### config.mk
export PLATFORM = ihp-sg13g2
export DESIGN_NAME = boot_loader_flat
export DESIGN_NICKNAME = d
export VERILOG_FILES = /design/src/rtl/boot_loader_if.sv /design/src/rtl/boot_loader.sv /design/src/flat_wrapper.sv
export SDC_FILE = /design/constraint.sdc
export NUM_CORES = 1
export LEC_CHECK = 0
export BUFFER_PORTS_ARGS = -buffer_cell sg13g2_buf_4
export CAP_MARGIN = 20
export CELL_PAD_IN_SITES_DETAIL_PLACEMENT = 1
export CELL_PAD_IN_SITES_GLOBAL_PLACEMENT = 1
export CORE_MARGIN = 22
export CORE_UTILIZATION = 46
export CTS_BUF_LIST = sg13g2_buf_8 sg13g2_buf_16
export CTS_CLUSTER_DIAMETER = 50
export CTS_CLUSTER_SIZE = 4
export DETAILED_ROUTE_END_ITERATION = 6
export HOLD_SLACK_MARGIN = 0.03
export PLACE_DENSITY_LB_ADDON = 0.1
export SYNTH_ARGS = -nofsm -noshare
export SYNTH_HDL_FRONTEND = slang
export SYNTH_SLANG_ARGS = --single-unit
### constraint.sdc
create_clock -name clk -period 1.9 [get_ports clk]
set_input_delay 0.095 -clock clk [delete_from_list [all_inputs] [get_ports clk]]
set_output_delay 0.095 -clock clk [all_outputs]
set_load 0.1 [all_outputs]
### src/rtl/boot_loader_if.sv
// Byte-stream and instruction-memory write bus of the boot loader.
// master: byte source / observer side; slave: the loader itself.
interface boot_loader_if #(
  parameter int ADDR_W = 10
);
  logic              rx_valid;
  logic [7:0]        rx_data;
  logic              rx_ready;
  logic              imem_we;
  logic [ADDR_W-1:0] imem_waddr;
  logic [31:0]       imem_wdata;
  logic              cpu_rstn;
  logic              boot_done;
  logic              boot_err;

  modport master (
    output rx_valid, rx_data,
    input  rx_ready, imem_we, imem_waddr, imem_wdata,
    input  cpu_rstn, boot_done, boot_err
  );

  modport slave (
    input  rx_valid, rx_data,
    output rx_ready, imem_we, imem_waddr, imem_wdata,
    output cpu_rstn, boot_done, boot_err
  );
endinterface

### src/rtl/boot_loader.sv
// Boot loader: receives a framed program image over a byte stream
// (0xA5, LEN_HI, LEN_LO, 4*N big-endian data bytes [, checksum]), writes
// each word into instruction memory and releases the CPU reset when done.
// Optional feature macro: BOOT_LOADER_CSUM_EN adds a trailing XOR checksum
// byte that must match the XOR of all data bytes.
// All outputs are decoded from registered state or driven by registers.
module boot_loader #(
  parameter int ADDR_W = 10
) (
  input  logic         clk,
  input  logic         rst,
  boot_loader_if.slave bus
);

  localparam logic [7:0]  SYNC_BYTE = 8'hA5;
  localparam int          IDX_W     = ADDR_W + 1;
  // Largest legal word count: the full memory capacity.
  localparam logic [16:0] MAX_WORDS = 17'(1) << ADDR_W;

  typedef enum logic [2:0] {
    SYNC,
    LEN_HI,
    LEN_LO,
    DATA,
    WRITE,
`ifdef BOOT_LOADER_CSUM_EN
    CSUM,
`endif
    RUN,
    ERROR
  } state_t;

  // Where the FSM goes once all words are written (or N = 0).
`ifdef BOOT_LOADER_CSUM_EN
  localparam state_t AFTER_DATA = CSUM;
`else
  localparam state_t AFTER_DATA = RUN;
`endif

  state_t            state_q;
  state_t            state_d;
  logic [15:0]       len_q;
  logic [IDX_W-1:0]  word_idx_q;
  logic [1:0]        byte_cnt_q;
  logic [31:0]       wdata_q;
`ifdef BOOT_LOADER_CSUM_EN
  logic [7:0]        csum_q;
`endif

  logic              accept;
  logic [15:0]       len_n;
  logic [16:0]       idx_next;
  logic              last_word;
  logic              rx_ready_c;
  logic              we_c;
  logic              run_c;
  logic              err_c;

  assign accept    = bus.rx_valid & rx_ready_c;
  assign len_n     = {len_q[15:8], bus.rx_data};
  assign idx_next  = 17'(word_idx_q) + 17'd1;
  assign last_word = (idx_next == {1'b0, len_q});

  // State register.
  always_ff @(posedge clk or posedge rst) begin
    if (rst) state_q <= SYNC;
    else     state_q <= state_d;
  end

  // Next-state logic and state-decoded outputs.
  always_comb begin
    state_d    = state_q;
    rx_ready_c = 1'b0;
    we_c       = 1'b0;
    run_c      = 1'b0;
    err_c      = 1'b0;
    case (state_q)
      SYNC: begin
        rx_ready_c = 1'b1;
        if (bus.rx_valid && bus.rx_data == SYNC_BYTE) state_d = LEN_HI;
      end
      LEN_HI: begin
        rx_ready_c = 1'b1;
        if (bus.rx_valid) state_d = LEN_LO;
      end
      LEN_LO: begin
        rx_ready_c = 1'b1;
        if (bus.rx_valid) begin
          if (len_n == 16'd0)                 state_d = AFTER_DATA;
          else if ({1'b0, len_n} > MAX_WORDS) state_d = ERROR;
          else                                state_d = DATA;
        end
      end
      DATA: begin
        rx_ready_c = 1'b1;
        if (bus.rx_valid && byte_cnt_q == 2'd3) state_d = WRITE;
      end
      WRITE: begin
        we_c    = 1'b1;
        state_d = last_word ? AFTER_DATA : DATA;
      end
`ifdef BOOT_LOADER_CSUM_EN
      CSUM: begin
        rx_ready_c = 1'b1;
        if (bus.rx_valid) state_d = (bus.rx_data == csum_q) ? RUN : ERROR;
      end
`endif
      RUN: begin
        run_c = 1'b1;
      end
      ERROR: begin
        err_c = 1'b1;
      end
      default: begin
        state_d = SYNC;
      end
    endcase
  end

  // Length capture, word/byte counters, big-endian word assembly, checksum.
  always_ff @(posedge clk or posedge rst) begin
    if (rst) begin
      len_q      <= '0;
      word_idx_q <= '0;
      byte_cnt_q <= '0;
      wdata_q    <= '0;
`ifdef BOOT_LOADER_CSUM_EN
      csum_q     <= '0;
`endif
    end else begin
      case (state_q)
        LEN_HI: if (accept) len_q[15:8] <= bus.rx_data;
        LEN_LO: if (accept) begin
          len_q[7:0] <= bus.rx_data;
          word_idx_q <= '0;
          byte_cnt_q <= '0;
`ifdef BOOT_LOADER_CSUM_EN
          csum_q     <= '0;
`endif
        end
        DATA: if (accept) begin
          wdata_q    <= {wdata_q[23:0], bus.rx_data};
          byte_cnt_q <= byte_cnt_q + 2'd1;
`ifdef BOOT_LOADER_CSUM_EN
          csum_q     <= csum_q ^ bus.rx_data;
`endif
        end
        WRITE: word_idx_q <= word_idx_q + IDX_W'(1);
        default: ;
      endcase
    end
  end

  assign bus.rx_ready   = rx_ready_c;
  assign bus.imem_we    = we_c;
  assign bus.imem_waddr = word_idx_q[ADDR_W-1:0];
  assign bus.imem_wdata = wdata_q;
  assign bus.cpu_rstn   = run_c;
  assign bus.boot_done  = run_c;
  assign bus.boot_err   = err_c;

endmodule

### src/flat_wrapper.sv
// flat-port wrapper written by rule: the top's interface ports become plain ports
module boot_loader_flat 
#(
  parameter int ADDR_W = 10
)
  (clk, rst, bus_rx_valid, bus_rx_data, bus_rx_ready, bus_imem_we, bus_imem_waddr, bus_imem_wdata, bus_cpu_rstn, bus_boot_done, bus_boot_err);
  boot_loader_if #(.ADDR_W(ADDR_W)) bus_i ();
  input  logic clk;
  input  logic rst;
  input wire logic [$bits(bus_i.rx_valid)-1:0] bus_rx_valid;
  input wire logic [$bits(bus_i.rx_data)-1:0] bus_rx_data;
  output wire logic [$bits(bus_i.rx_ready)-1:0] bus_rx_ready;
  output wire logic [$bits(bus_i.imem_we)-1:0] bus_imem_we;
  output wire logic [$bits(bus_i.imem_waddr)-1:0] bus_imem_waddr;
  output wire logic [$bits(bus_i.imem_wdata)-1:0] bus_imem_wdata;
  output wire logic [$bits(bus_i.cpu_rstn)-1:0] bus_cpu_rstn;
  output wire logic [$bits(bus_i.boot_done)-1:0] bus_boot_done;
  output wire logic [$bits(bus_i.boot_err)-1:0] bus_boot_err;
  assign bus_i.rx_valid = bus_rx_valid;
  assign bus_i.rx_data = bus_rx_data;
  assign bus_rx_ready = bus_i.rx_ready;
  assign bus_imem_we = bus_i.imem_we;
  assign bus_imem_waddr = bus_i.imem_waddr;
  assign bus_imem_wdata = bus_i.imem_wdata;
  assign bus_cpu_rstn = bus_i.cpu_rstn;
  assign bus_boot_done = bus_i.boot_done;
  assign bus_boot_err = bus_i.boot_err;
  boot_loader #(.ADDR_W(ADDR_W)) u_core (.clk(clk), .rst(rst), .bus(bus_i));
endmodule
==> flow_metrics.env, run 1 <==
export IMPL_grt_max_degree=17
export IMPL_drcViolationCount=0
export IMPL_cp_start_kind="flip-flop"
export IMPL_drive_gt1_share_pct=21.1
export IMPL_firstDrtPassIters=4
export IMPL_comb_power_share_pct=37.0
export IMPL_clockBufferDepth=2
export IMPL_drv_fanout=1
export IMPL_die_w_um=156
export IMPL_p_leak_nw=332
export IMPL_nWellTaps=0
export IMPL_seq_power_share_pct=39.6
export IMPL_worstReg2RegStart="u_core.word_idx_q[2]$_DFFE_PP0P_"
export IMPL_setup_viol=0
export IMPL_crit_path_end_kind="flip-flop"
export IMPL_violations="max-fanout violations"
export IMPL_wl_metal3_um=4740
export IMPL_critical_path_most_common_cell="nand4_1"
export IMPL_cts_tree="done"
export IMPL_via_per_inst=6.13
export IMPL_clock_sinks=64
export IMPL_overflow=0
export IMPL_reg2reg_depth=7
export IMPL_multi_input_comb_area_um2=2280
export IMPL_antenna_found_initial=0
export IMPL_status="complete, but fails checks"
export IMPL_ir_drop_v=0.00737
export IMPL_critical_path_class="flip-flop to flip-flop"
export IMPL_crit_chain="nand4_1, buf_1, nor3_2, xnor2_1, nor2_1, nand4_1, a221oi_1"
export IMPL_cts_root_buf="buf_8"
export IMPL_track_usage_pct=6.66
export IMPL_power_switching_mw=2.56
export IMPL_routedWlPerCell_um=30.2
export IMPL_grt_pass1_wl_um=17700
export IMPL_max_cap_violations=0
export IMPL_synth_area_per_cell_um2=19.7
export IMPL_htreeDepth=4
export IMPL_areaGrowthSynthToFinish_pct=28.5
export IMPL_pre_cts_slack_ns=0.281
export IMPL_required_ns=2.05
export IMPL_tns_ns=0
export IMPL_ys_seq_area_share_pct=54.6
export IMPL_power_density_nw_per_um2=996
export IMPL_dr_first_iter_drc_count=90
export IMPL_fin_ws_ns=0.278
export IMPL_power_frac_clock_pct=23.4
export IMPL_drv_slew=0
export IMPL_grt_pass1_vias=2567
export IMPL_intPower_mw=4.79
export IMPL_fill_cells=725
export IMPL_syn_nets=302
export IMPL_cpPeakStageDelay_ns=0.30
export IMPL_ant_nets=0
export IMPL_antenna_cells=0
export IMPL_fp_dieH_um=156
export IMPL_worstReg2RegEnd="u_core.state_q[2]$_DFFE_PP0P_"
export IMPL_hp_class="input port to async pin"
export IMPL_wl_metal4_um=27
export IMPL_gp_congestion=0.489
export IMPL_post_cts_setup_buffers=0
export IMPL_period_minus_slack_ns=1.62
export IMPL_reg2reg_slack_ns=0.28
export IMPL_slowest_stage="nand4_1"
export IMPL_cts_resized_gates=0
export IMPL_cts_made_buffers=17
export IMPL_worstMarginPinSlew_ns=0.351
export IMPL_start_util_pct=47.0
export IMPL_synth_cell_types=30
export IMPL_switching_share_pct=34.8
export IMPL_period_share_pct=85.4
export IMPL_hpwl_um=8550
export IMPL_ys_ff_latch=64
export IMPL_final_nets=387
export IMPL_path_clk_slew_ns=0.03
export IMPL_yosysWarnings=1
export IMPL_rsz0062_at_grt="false"
export IMPL_placementRows=29
export IMPL_die_area_um2=24200
export IMPL_insertion_delay_ns=0.29
export IMPL_drt_metal2_wl_um=6520
export IMPL_final_setup_skew_ns=0.00560
export IMPL_finalHoldViolCount=0
export IMPL_crit_fanout=6
export IMPL_worstPathArrival_ns=1.77
export IMPL_vias=2293
export IMPL_fmaxAchievable_mhz=617
export IMPL_syn_area_um2=5740
export IMPL_register_area_um2=3140
export IMPL_wl_um=11300
export IMPL_num_io_pins=58
export IMPL_synthCells=291
export IMPL_core_area_um2=12200
export IMPL_max_slew_margin_pct=86.0
export IMPL_portBuffers=57
-- worst max-delay path by stage --
stage	to	slack [ns]	depth (start not counted)	from
after floorplan	bus_boot_err	0.25	3	u_core.state_q[2]$_DFFE_PP0P_
after global placement	u_core.state_q[2]$_DFFE_PP0P_	0.39	7	u_core.word_idx_q[2]$_DFFE_PP0P_
after detailed placement	u_core.state_q[2]$_DFFE_PP0P_	0.28	7	u_core.word_idx_q[2]$_DFFE_PP0P_
after CTS	u_core.state_q[2]$_DFFE_PP0P_	0.24	7	u_core.word_idx_q[2]$_DFFE_PP0P_
after global routing	u_core.state_q[2]$_DFFE_PP0P_	0.08	7	u_core.word_idx_q[0]$_DFFE_PP0P_
final	u_core.state_q[2]$_DFFE_PP0P_	0.28	7	u_core.word_idx_q[2]$_DFFE_PP0P_
-- flip-flops by register name, indices dropped and copies added (netlist names) --
signal and cells:
u_core.state_q 3, u_core.byte_cnt_q 2, u_core.len_q 16, u_core.word_idx_q 11, u_core.bus.imem_wdata 32
-- layout make-up --
| cell class | instances | area share, % |
|---|---|---|
| inverter | 13 | 0.959 |
| timing repair buffer | 91 | 15.6 |
| sequential | 64 | 42.5 |
| multi-input combinational | 189 | 30.8 |
| clock buffer | 17 | 10.2 |
-- metrics by stage --
stage	instances	hold WS (ns)	area (µm²)	util, %	power [mW]
floorplan	291	0.191	5740	-	4.96
global placement	349	0.278	6500	53.2	5.62
finish	374	0.149	7380	60.4	7.35
CTS	374	0.144	7380	60.4	7.42
global route	374	0.149	7380	60.4	7.64
detailed placement	349	0.285	6500	53.2	5.66
-- Yosys cell counts --
master | count | area share, %
nor3_2 | 2 | 0.57
inv_1 | 13 | 1.2
a22oi_1 | 5 | 0.94
a21oi_1 | 11 | 1.7
nor2_1 | 11 | 1.4
o21ai_1 | 21 | 3.3
or3_1 | 5 | 1.1
buf_4 | 3 | 0.76
nor4_1 | 6 | 1.1
and2_1 | 4 | 0.63
a221oi_1 | 3 | 0.76
nand3_1 | 7 | 1.1
nand3b_1 | 2 | 0.44
and4_1 | 1 | 0.25
dfrbpq_1 | 64 | 55
nand2b_1 | 7 | 1.1
buf_8 | 3 | 1.2
and4_2 | 1 | 0.28
buf_2 | 4 | 0.63
buf_1 | 15 | 1.9
nor3_1 | 4 | 0.63
a21o_1 | 5 | 1.1
nor2b_1 | 6 | 0.95
xnor2_1 | 8 | 2.0
nand2_1 | 21 | 2.7
nand4_1 | 6 | 1.1
nor2_2 | 1 | 0.19
mux2_1 | 48 | 15
and3_1 | 1 | 0.22
xor2_1 | 3 | 0.76
-- cell families after synthesis --
group	count (synthesis)	share of synthesized area, %
buffers and inverters	38	5.75
XOR/XNOR	11	2.78
multiplexers	48	15.2
flip-flops	64	54.6
AND/OR/NAND/NOR	85	13.8
AO/OA/AOI/OAI	45	7.87
-- routing by layer --
layer	track usage, %	part of all wire [%]	vias up
Metal5	0	0	-
Metal2	17.3	58	1045
Metal1	-	-	1238
Metal4	0	0.24	0
Metal3	10.2	42	10
-- cells in the final DEF (no fill, tap or decap), drive strengths merged, types with 8 or more instances in the layout --
cell and n:
xnor2 8, buf 100, nor2 12, dlygate4sd3 8
mux2 48, dfrbpq 64, inv 13, o21ai 21
nand2 21, a21oi 11
-- power groups by stage --
| stage | Sequential (mW) | Clock (mW) | Combinational (mW) |
|---|---|---|---|
| after floorplan | 3.89 | 0 | 1.07 |
| after global placement | 2.92 | 0 | 2.70 |
| after detailed placement | 2.93 | 0 | 2.73 |
| after CTS | 2.92 | 1.74 | 2.75 |
| after global routing | 2.98 | 1.79 | 2.87 |
| final | 2.91 | 1.72 | 2.72 |
-- what timing repair did --
action | 4_1_cts | 5_1_grt
setup endpoints to repair | 0 | 0
hold endpoints to repair | 24 | 0
hold buffers | 8 | 0
-- critical path, delay by kind of cell, from the launching register on --
kind	cells	cell delay (ns)
XOR/XNOR	1	0.12
AO/OA/AOI/OAI	1	0.16
AND/OR/NAND/NOR	4	0.76
buffers and inverters	1	0.20
flip-flops	1	0.24
Note: power is estimated with default switching activity, not from simulation.
==> run 2: changes to the inputs <==
CELL_PAD_IN_SITES_DETAIL_PLACEMENT = not set   (was 1)
CELL_PAD_IN_SITES_GLOBAL_PLACEMENT = not set   (was 1)
CORE_UTILIZATION = 50   (was 46)
PLACE_DENSITY = 0.74   (was not set)
PLACE_DENSITY_LB_ADDON = not set   (was 0.1)
==> run 2 against run 1 <==
  * Critical path type unchanged
  * Largest cell class unchanged
  * Wire length fell by 6.3%
  * Setup slack improved by 0.072 ns
  * Critical path depth did not move
  * Largest power group unchanged
  * Sequential power barely moved
  * Cell count rose by 1.1%
  * Via count rose by 4.1%
  * Die area fell by 5.8%
  * Global-route usage barely moved
  * The run still ends with max-fanout violations unresolved
  * Register-to-register slack improved by 0.07 ns
  * Sequential share of layout area fell by 0.28 points
==> flow_metrics.env, run 2 (synthesis results as in run 1) <==
export IMPL_rsz0062_at_grt="false"
export IMPL_p_leak_nw=309
export IMPL_path_clk_slew_ns=0.03
export IMPL_die_area_um2=22800
export IMPL_cts_root_buf="buf_8"
export IMPL_intPower_mw=4.80
export IMPL_cp_num_buf_inv=1
export IMPL_post_route_util_pct=65.6
export IMPL_setup_viol=0
export IMPL_worstMarginPinSlew_ns=0.390
export IMPL_drv_slew=0
export IMPL_drv_fanout=1
export IMPL_required_ns=2.05
export IMPL_gp_congestion=0.502
export IMPL_finalHoldViolCount=0
export IMPL_clockBufferDepth=2
export IMPL_via_per_inst=6.31
export IMPL_crit_cells=7
export IMPL_power_frac_clock_pct=23.4
export IMPL_firstDrtPassIters=4
export IMPL_slowest_stage="nand4_1"
export IMPL_grt_pass1_wl_um=16400
export IMPL_placementRows=28
export IMPL_power_density_nw_per_um2=990
export IMPL_start_util_pct=50.7
export IMPL_cp_start_kind="flip-flop"
export IMPL_crit_fanout=7
export IMPL_status="complete, but fails checks"
export IMPL_max_cap_violations=0
export IMPL_ir_drop_v=0.0404
export IMPL_critical_path_most_common_cell="nand4_1"
export IMPL_layout_commonest_cell="dfrbpq_1"
export IMPL_cts_tree="done"
export IMPL_seq_power_share_pct=39.7
export IMPL_core_area_um2=11300
export IMPL_tns_ns=0
export IMPL_cpLargestDelayFamily="simple AND/OR/NAND/NOR gates"
export IMPL_fp_dieH_um=151
export IMPL_reg2reg_depth=7
export IMPL_power_switching_mw=2.55
export IMPL_comb_power_share_pct=36.9
export IMPL_insertion_delay_ns=0.29
export IMPL_drive_gt1_share_pct=21.4
export IMPL_violations="max-fanout violations"
export IMPL_largest_reg_flops=32
export IMPL_fmaxAchievable_mhz=645
export IMPL_drcViolationCount=0
export IMPL_final_cell_mix="dfrbpq_1 (64), buf_4 (60), mux2_1 (48)"
export IMPL_antenna_cells=0
export IMPL_areaGrowthSynthToFinish_pct=29.4
export IMPL_crit_chain="nand4_1, buf_1, nor3_2, xnor2_1, nor2_1, nand4_1, a221oi_1"
export IMPL_hp_class="input port to async pin"
export IMPL_cts_made_buffers=17
export IMPL_final_nets=391
export IMPL_crit_path_end_kind="flip-flop"
export IMPL_die_w_um=151
export IMPL_grt_pass1_vias=2511
export IMPL_num_io_pins=58
export IMPL_clock_sinks=64
export IMPL_wl_um=10600
export IMPL_max_slew_margin_pct=84.4
export IMPL_period_share_pct=81.5
export IMPL_post_cts_setup_buffers=0
export IMPL_vias=2386
export IMPL_worstPathArrival_ns=1.70
export IMPL_cts_resized_gates=0
export IMPL_grt_max_degree=17
export IMPL_antenna_found_initial=0
export IMPL_nWellTaps=0
export IMPL_critical_path_class="flip-flop to flip-flop"
export IMPL_overflow=0
export IMPL_switching_share_pct=34.7
export IMPL_dr_first_iter_drc_count=121
export IMPL_final_setup_skew_ns=0.00410
export IMPL_track_usage_pct=6.65
export IMPL_ant_nets=0
export IMPL_cpPeakStageDelay_ns=0.26
export IMPL_portBuffers=57
export IMPL_htreeDepth=4
export IMPL_period_minus_slack_ns=1.55
export IMPL_hpwl_um=7950
export IMPL_routedWlPerCell_um=28.0
-- run 2: cell types whose count changed in the layout (fill, tap and decap cells not counted), sizes merged --
cell / previous run / this run
buf: 100 / 104
-- run 2: layout make-up --
cell class / count / area, µm²
fill: 531 / 3900
sequential: 64 / 3140
multi-input combinational: 189 / 2280
timing repair buffer: 95 / 1200
clock buffer: 17 / 749
inverter: 13 / 70.8
-- run 2: path summary, 6_finish.rpt --
check | slack, ns | from | end
worst max-delay path | 0.35 | u_core.word_idx_q[2]$_DFFE_PP0P_ | u_core.state_q[2]$_DFFE_PP0P_
worst min-delay path | 0.1 | rst | u_core.word_idx_q[2]$_DFFE_PP0P_
worst max register to register | 0.35 | u_core.word_idx_q[2]$_DFFE_PP0P_ | u_core.state_q[2]$_DFFE_PP0P_
worst min register to register | 0.32 | u_core.bus.imem_wdata[24]$_DFFE_PP0P_ | u_core.bus.imem_wdata[24]$_DFFE_PP0P_
max in group asynchronous | 1.20 | rst | u_core.bus.imem_wdata[18]$_DFFE_PP0P_
min in group clk | 0.16 | bus_rx_valid | u_core.state_q[1]$_DFFE_PP0P_
-- run 2: power groups by stage --
stage	registers [mW]	clock network [mW]	logic (mW)
floorplan	3.89	0	1.07
global placement	2.92	0	2.68
detailed placement	2.93	0	2.71
CTS	2.92	1.74	2.74
global route	2.97	1.80	2.86
finish	2.92	1.72	2.71
-- run 2: layer usage --
metal	wire [µm]	track usage, %	up-vias
Metal2	5900	17.4	1090
Metal4	378	0.458	0
Metal1	-	-	1243
Metal3	4290	9.73	53
Metal5	0	0	-
-- run 2: what timing repair did --
action | CTS | global route
hold buffers | 8 | 0
hold endpoints to repair | 24 | 0
endpoints found under the setup margin | 0 | 0
-- run 2: per-stage QoR --
step                      worst slack (ns)  instances  area (µm²)  power, mW  hold WS [ns]
after floorplan                      0.246        291        5740       4.96         0.191
after global placement               0.466        353        6550       5.60         0.289
after detailed placement             0.360        353        6550       5.64         0.289
after CTS                            0.365        378        7430       7.40        0.0876
after global routing                 0.165        378        7430       7.62        0.0878
final                                0.351        378        7430       7.35        0.0998
==> run 3: changes to the inputs <==
PLACE_DENSITY = 0.77   (was 0.74)
clock period = 1.4 ns   (was 1.9 ns; I/O delays follow)
==> run 3 against run 2 <==
  * Flip-flop and latch count is the same
  * Cell area grew 3.0%
  * Power up 37%
  * Critical path depth increased by 2
  * The run still ends with max-fanout violations unresolved
  * First-iteration DRC count up 60%
  * Largest cell class unchanged
  * Register-to-register slack worse by 0.30 ns
  * Worst hold slack better by 0.030 ns
==> flow_metrics.env, run 3 (synthesis results as in run 1) <==
export IMPL_drive_gt1_share_pct=23.1
export IMPL_clock_sinks=64
export IMPL_die_area_um2=22800
export IMPL_required_ns=1.57
export IMPL_crit_path_end_kind="flip-flop"
export IMPL_start_util_pct=50.7
export IMPL_final_cell_mix="dfrbpq_1 (62), buf_4 (59), mux2_1 (48)"
export IMPL_antenna_cells=0
export IMPL_placementRows=28
export IMPL_violations="max-fanout violations"
export IMPL_design_area_um2=7650
export IMPL_routedWlPerCell_um=27.6
export IMPL_dr_first_iter_drc_count=193
export IMPL_layout_commonest_cell="dfrbpq_1"
export IMPL_largest_reg_flops=32
export IMPL_multi_input_comb_area_um2=2300
export IMPL_grt_pass1_vias=2544
export IMPL_ant_nets=0
export IMPL_post_route_util_pct=67.5
export IMPL_fp_dieH_um=151
export IMPL_cts_root_buf="buf_8"
export IMPL_path_clk_slew_ns=0.03
export IMPL_core_area_um2=11300
export IMPL_drv_fanout=1
export IMPL_rsz0062_at_grt="true"
export IMPL_final_setup_skew_ns=0.00845
export IMPL_vias=2491
export IMPL_track_usage_pct=6.78
export IMPL_htreeDepth=4
export IMPL_period_share_pct=96.2
export IMPL_cts_tree="done"
export IMPL_drv_slew=0
export IMPL_fmaxAchievable_mhz=742
export IMPL_final_nets=415
export IMPL_num_io_pins=58
export IMPL_max_slew_margin_pct=86.6
export IMPL_register_area_um2=3140
export IMPL_via_per_inst=6.20
export IMPL_worstPathArrival_ns=1.52
export IMPL_status="complete, but fails checks"
export IMPL_critical_path_class="flip-flop to flip-flop"
export IMPL_nWellTaps=0
export IMPL_ir_drop_v=0.0141
export IMPL_portBuffers=57
export IMPL_overflow=0
export IMPL_fill_cells=498
export IMPL_firstDrtPassIters=4
export IMPL_hp_class="input port to async pin"
export IMPL_cp_start_kind="flip-flop"
export IMPL_setup_viol=0
export IMPL_worstMarginPinSlew_ns=0.335
export IMPL_insertion_delay_ns=0.29
export IMPL_finalHoldViolCount=0
export IMPL_clockBufferDepth=2
export IMPL_antenna_found_initial=0
export IMPL_die_w_um=151
export IMPL_period_minus_slack_ns=1.35
export IMPL_placed_cell_area_um2=6650
export IMPL_cts_made_buffers=17
export IMPL_grt_pass1_wl_um=17100
export IMPL_grt_max_degree=17
export IMPL_p_leak_nw=303
export IMPL_drcViolationCount=0
export IMPL_crit_fanout=5
export IMPL_areaGrowthSynthToFinish_pct=33.2
export IMPL_wl_um=11100
export IMPL_gp_congestion=0.493
export IMPL_power_density_nw_per_um2=1320
export IMPL_max_cap_violations=0
export IMPL_hpwl_um=8240
[run 3: layout make-up]
cell class / count / share of cell area [%]
multi-input combinational: 189 / 30.1
inverter: 13 / 0.925
sequential: 64 / 41.0
clock buffer: 17 / 9.80
timing repair buffer: 119 / 18.2
[run 3: worst paths after layout]
kind	slack, ns	cells after the start	startpoint	end
max	0.05	9	u_core.word_idx_q[4]$_DFFE_PP0P_	u_core.state_q[1]$_DFFE_PP0P_
min	0.13	2	rst	u_core.bus.imem_wdata[17]$_DFFE_PP0P_
max reg2reg	0.05	9	u_core.word_idx_q[4]$_DFFE_PP0P_	u_core.state_q[1]$_DFFE_PP0P_
min reg2reg	0.32	1	u_core.bus.imem_wdata[25]$_DFFE_PP0P_	u_core.bus.imem_wdata[25]$_DFFE_PP0P_
max in group asynchronous	0.84	4	rst	u_core.len_q[14]$_DFFE_PP0P_
min in group clk	0.15	5	bus_rx_valid	u_core.state_q[1]$_DFFE_PP0P_
[run 3: layer usage]
layer / global-route usage (%) / up-vias / routed length, µm
Metal5: 0 / - / 0
Metal4: 0.104 / 0 / 201
Metal3: 9.84 / 44 / 4400
Metal2: 18.2 / 1160 / 6520
Metal1: - / 1287 / -
[run 3: worst max-delay path, cell delays in order, from the launching register on]
cell and delay [ns]:
dfrbpq_1 0.22, nand4_1 0.12, buf_2 0.11, buf_1 0.10
nor3_2 0.10, xnor2_1 0.11, nor2_2 0.07, nand4_1 0.19
buf_1 0.11, a21o_1 0.10
[run 3: through the flow]
stage	total power, mW	cells	setup TNS, ns	hold slack (ns)	setup slack, ns
floorplan	6.73	291	0	0.166	0.00122
global placement	7.61	365	0	0.262	0.0719
detailed placement	7.70	365	-0.0507	0.262	-0.0507
CTS	10.1	393	0	0.123	0.00336
global route	10.4	402	-0.0753	0.127	-0.0411
finish	10.1	402	0	0.130	0.0529
[run 3: timing repair]
action                                 in CTS  in global routing
endpoints found under the hold margin      24                  0
setup endpoints to repair                   2                  2
pin swaps                                   5                  8
setup buffers                               3                  9
hold buffers                                8                  0
resized for setup                           4                  5
[run 3: report_power, final]
group          internal, mW  switching (mW)
Sequential             3.55           0.422
Combinational          1.30            2.47
Clock                  1.70           0.637
Total                  6.55            3.53
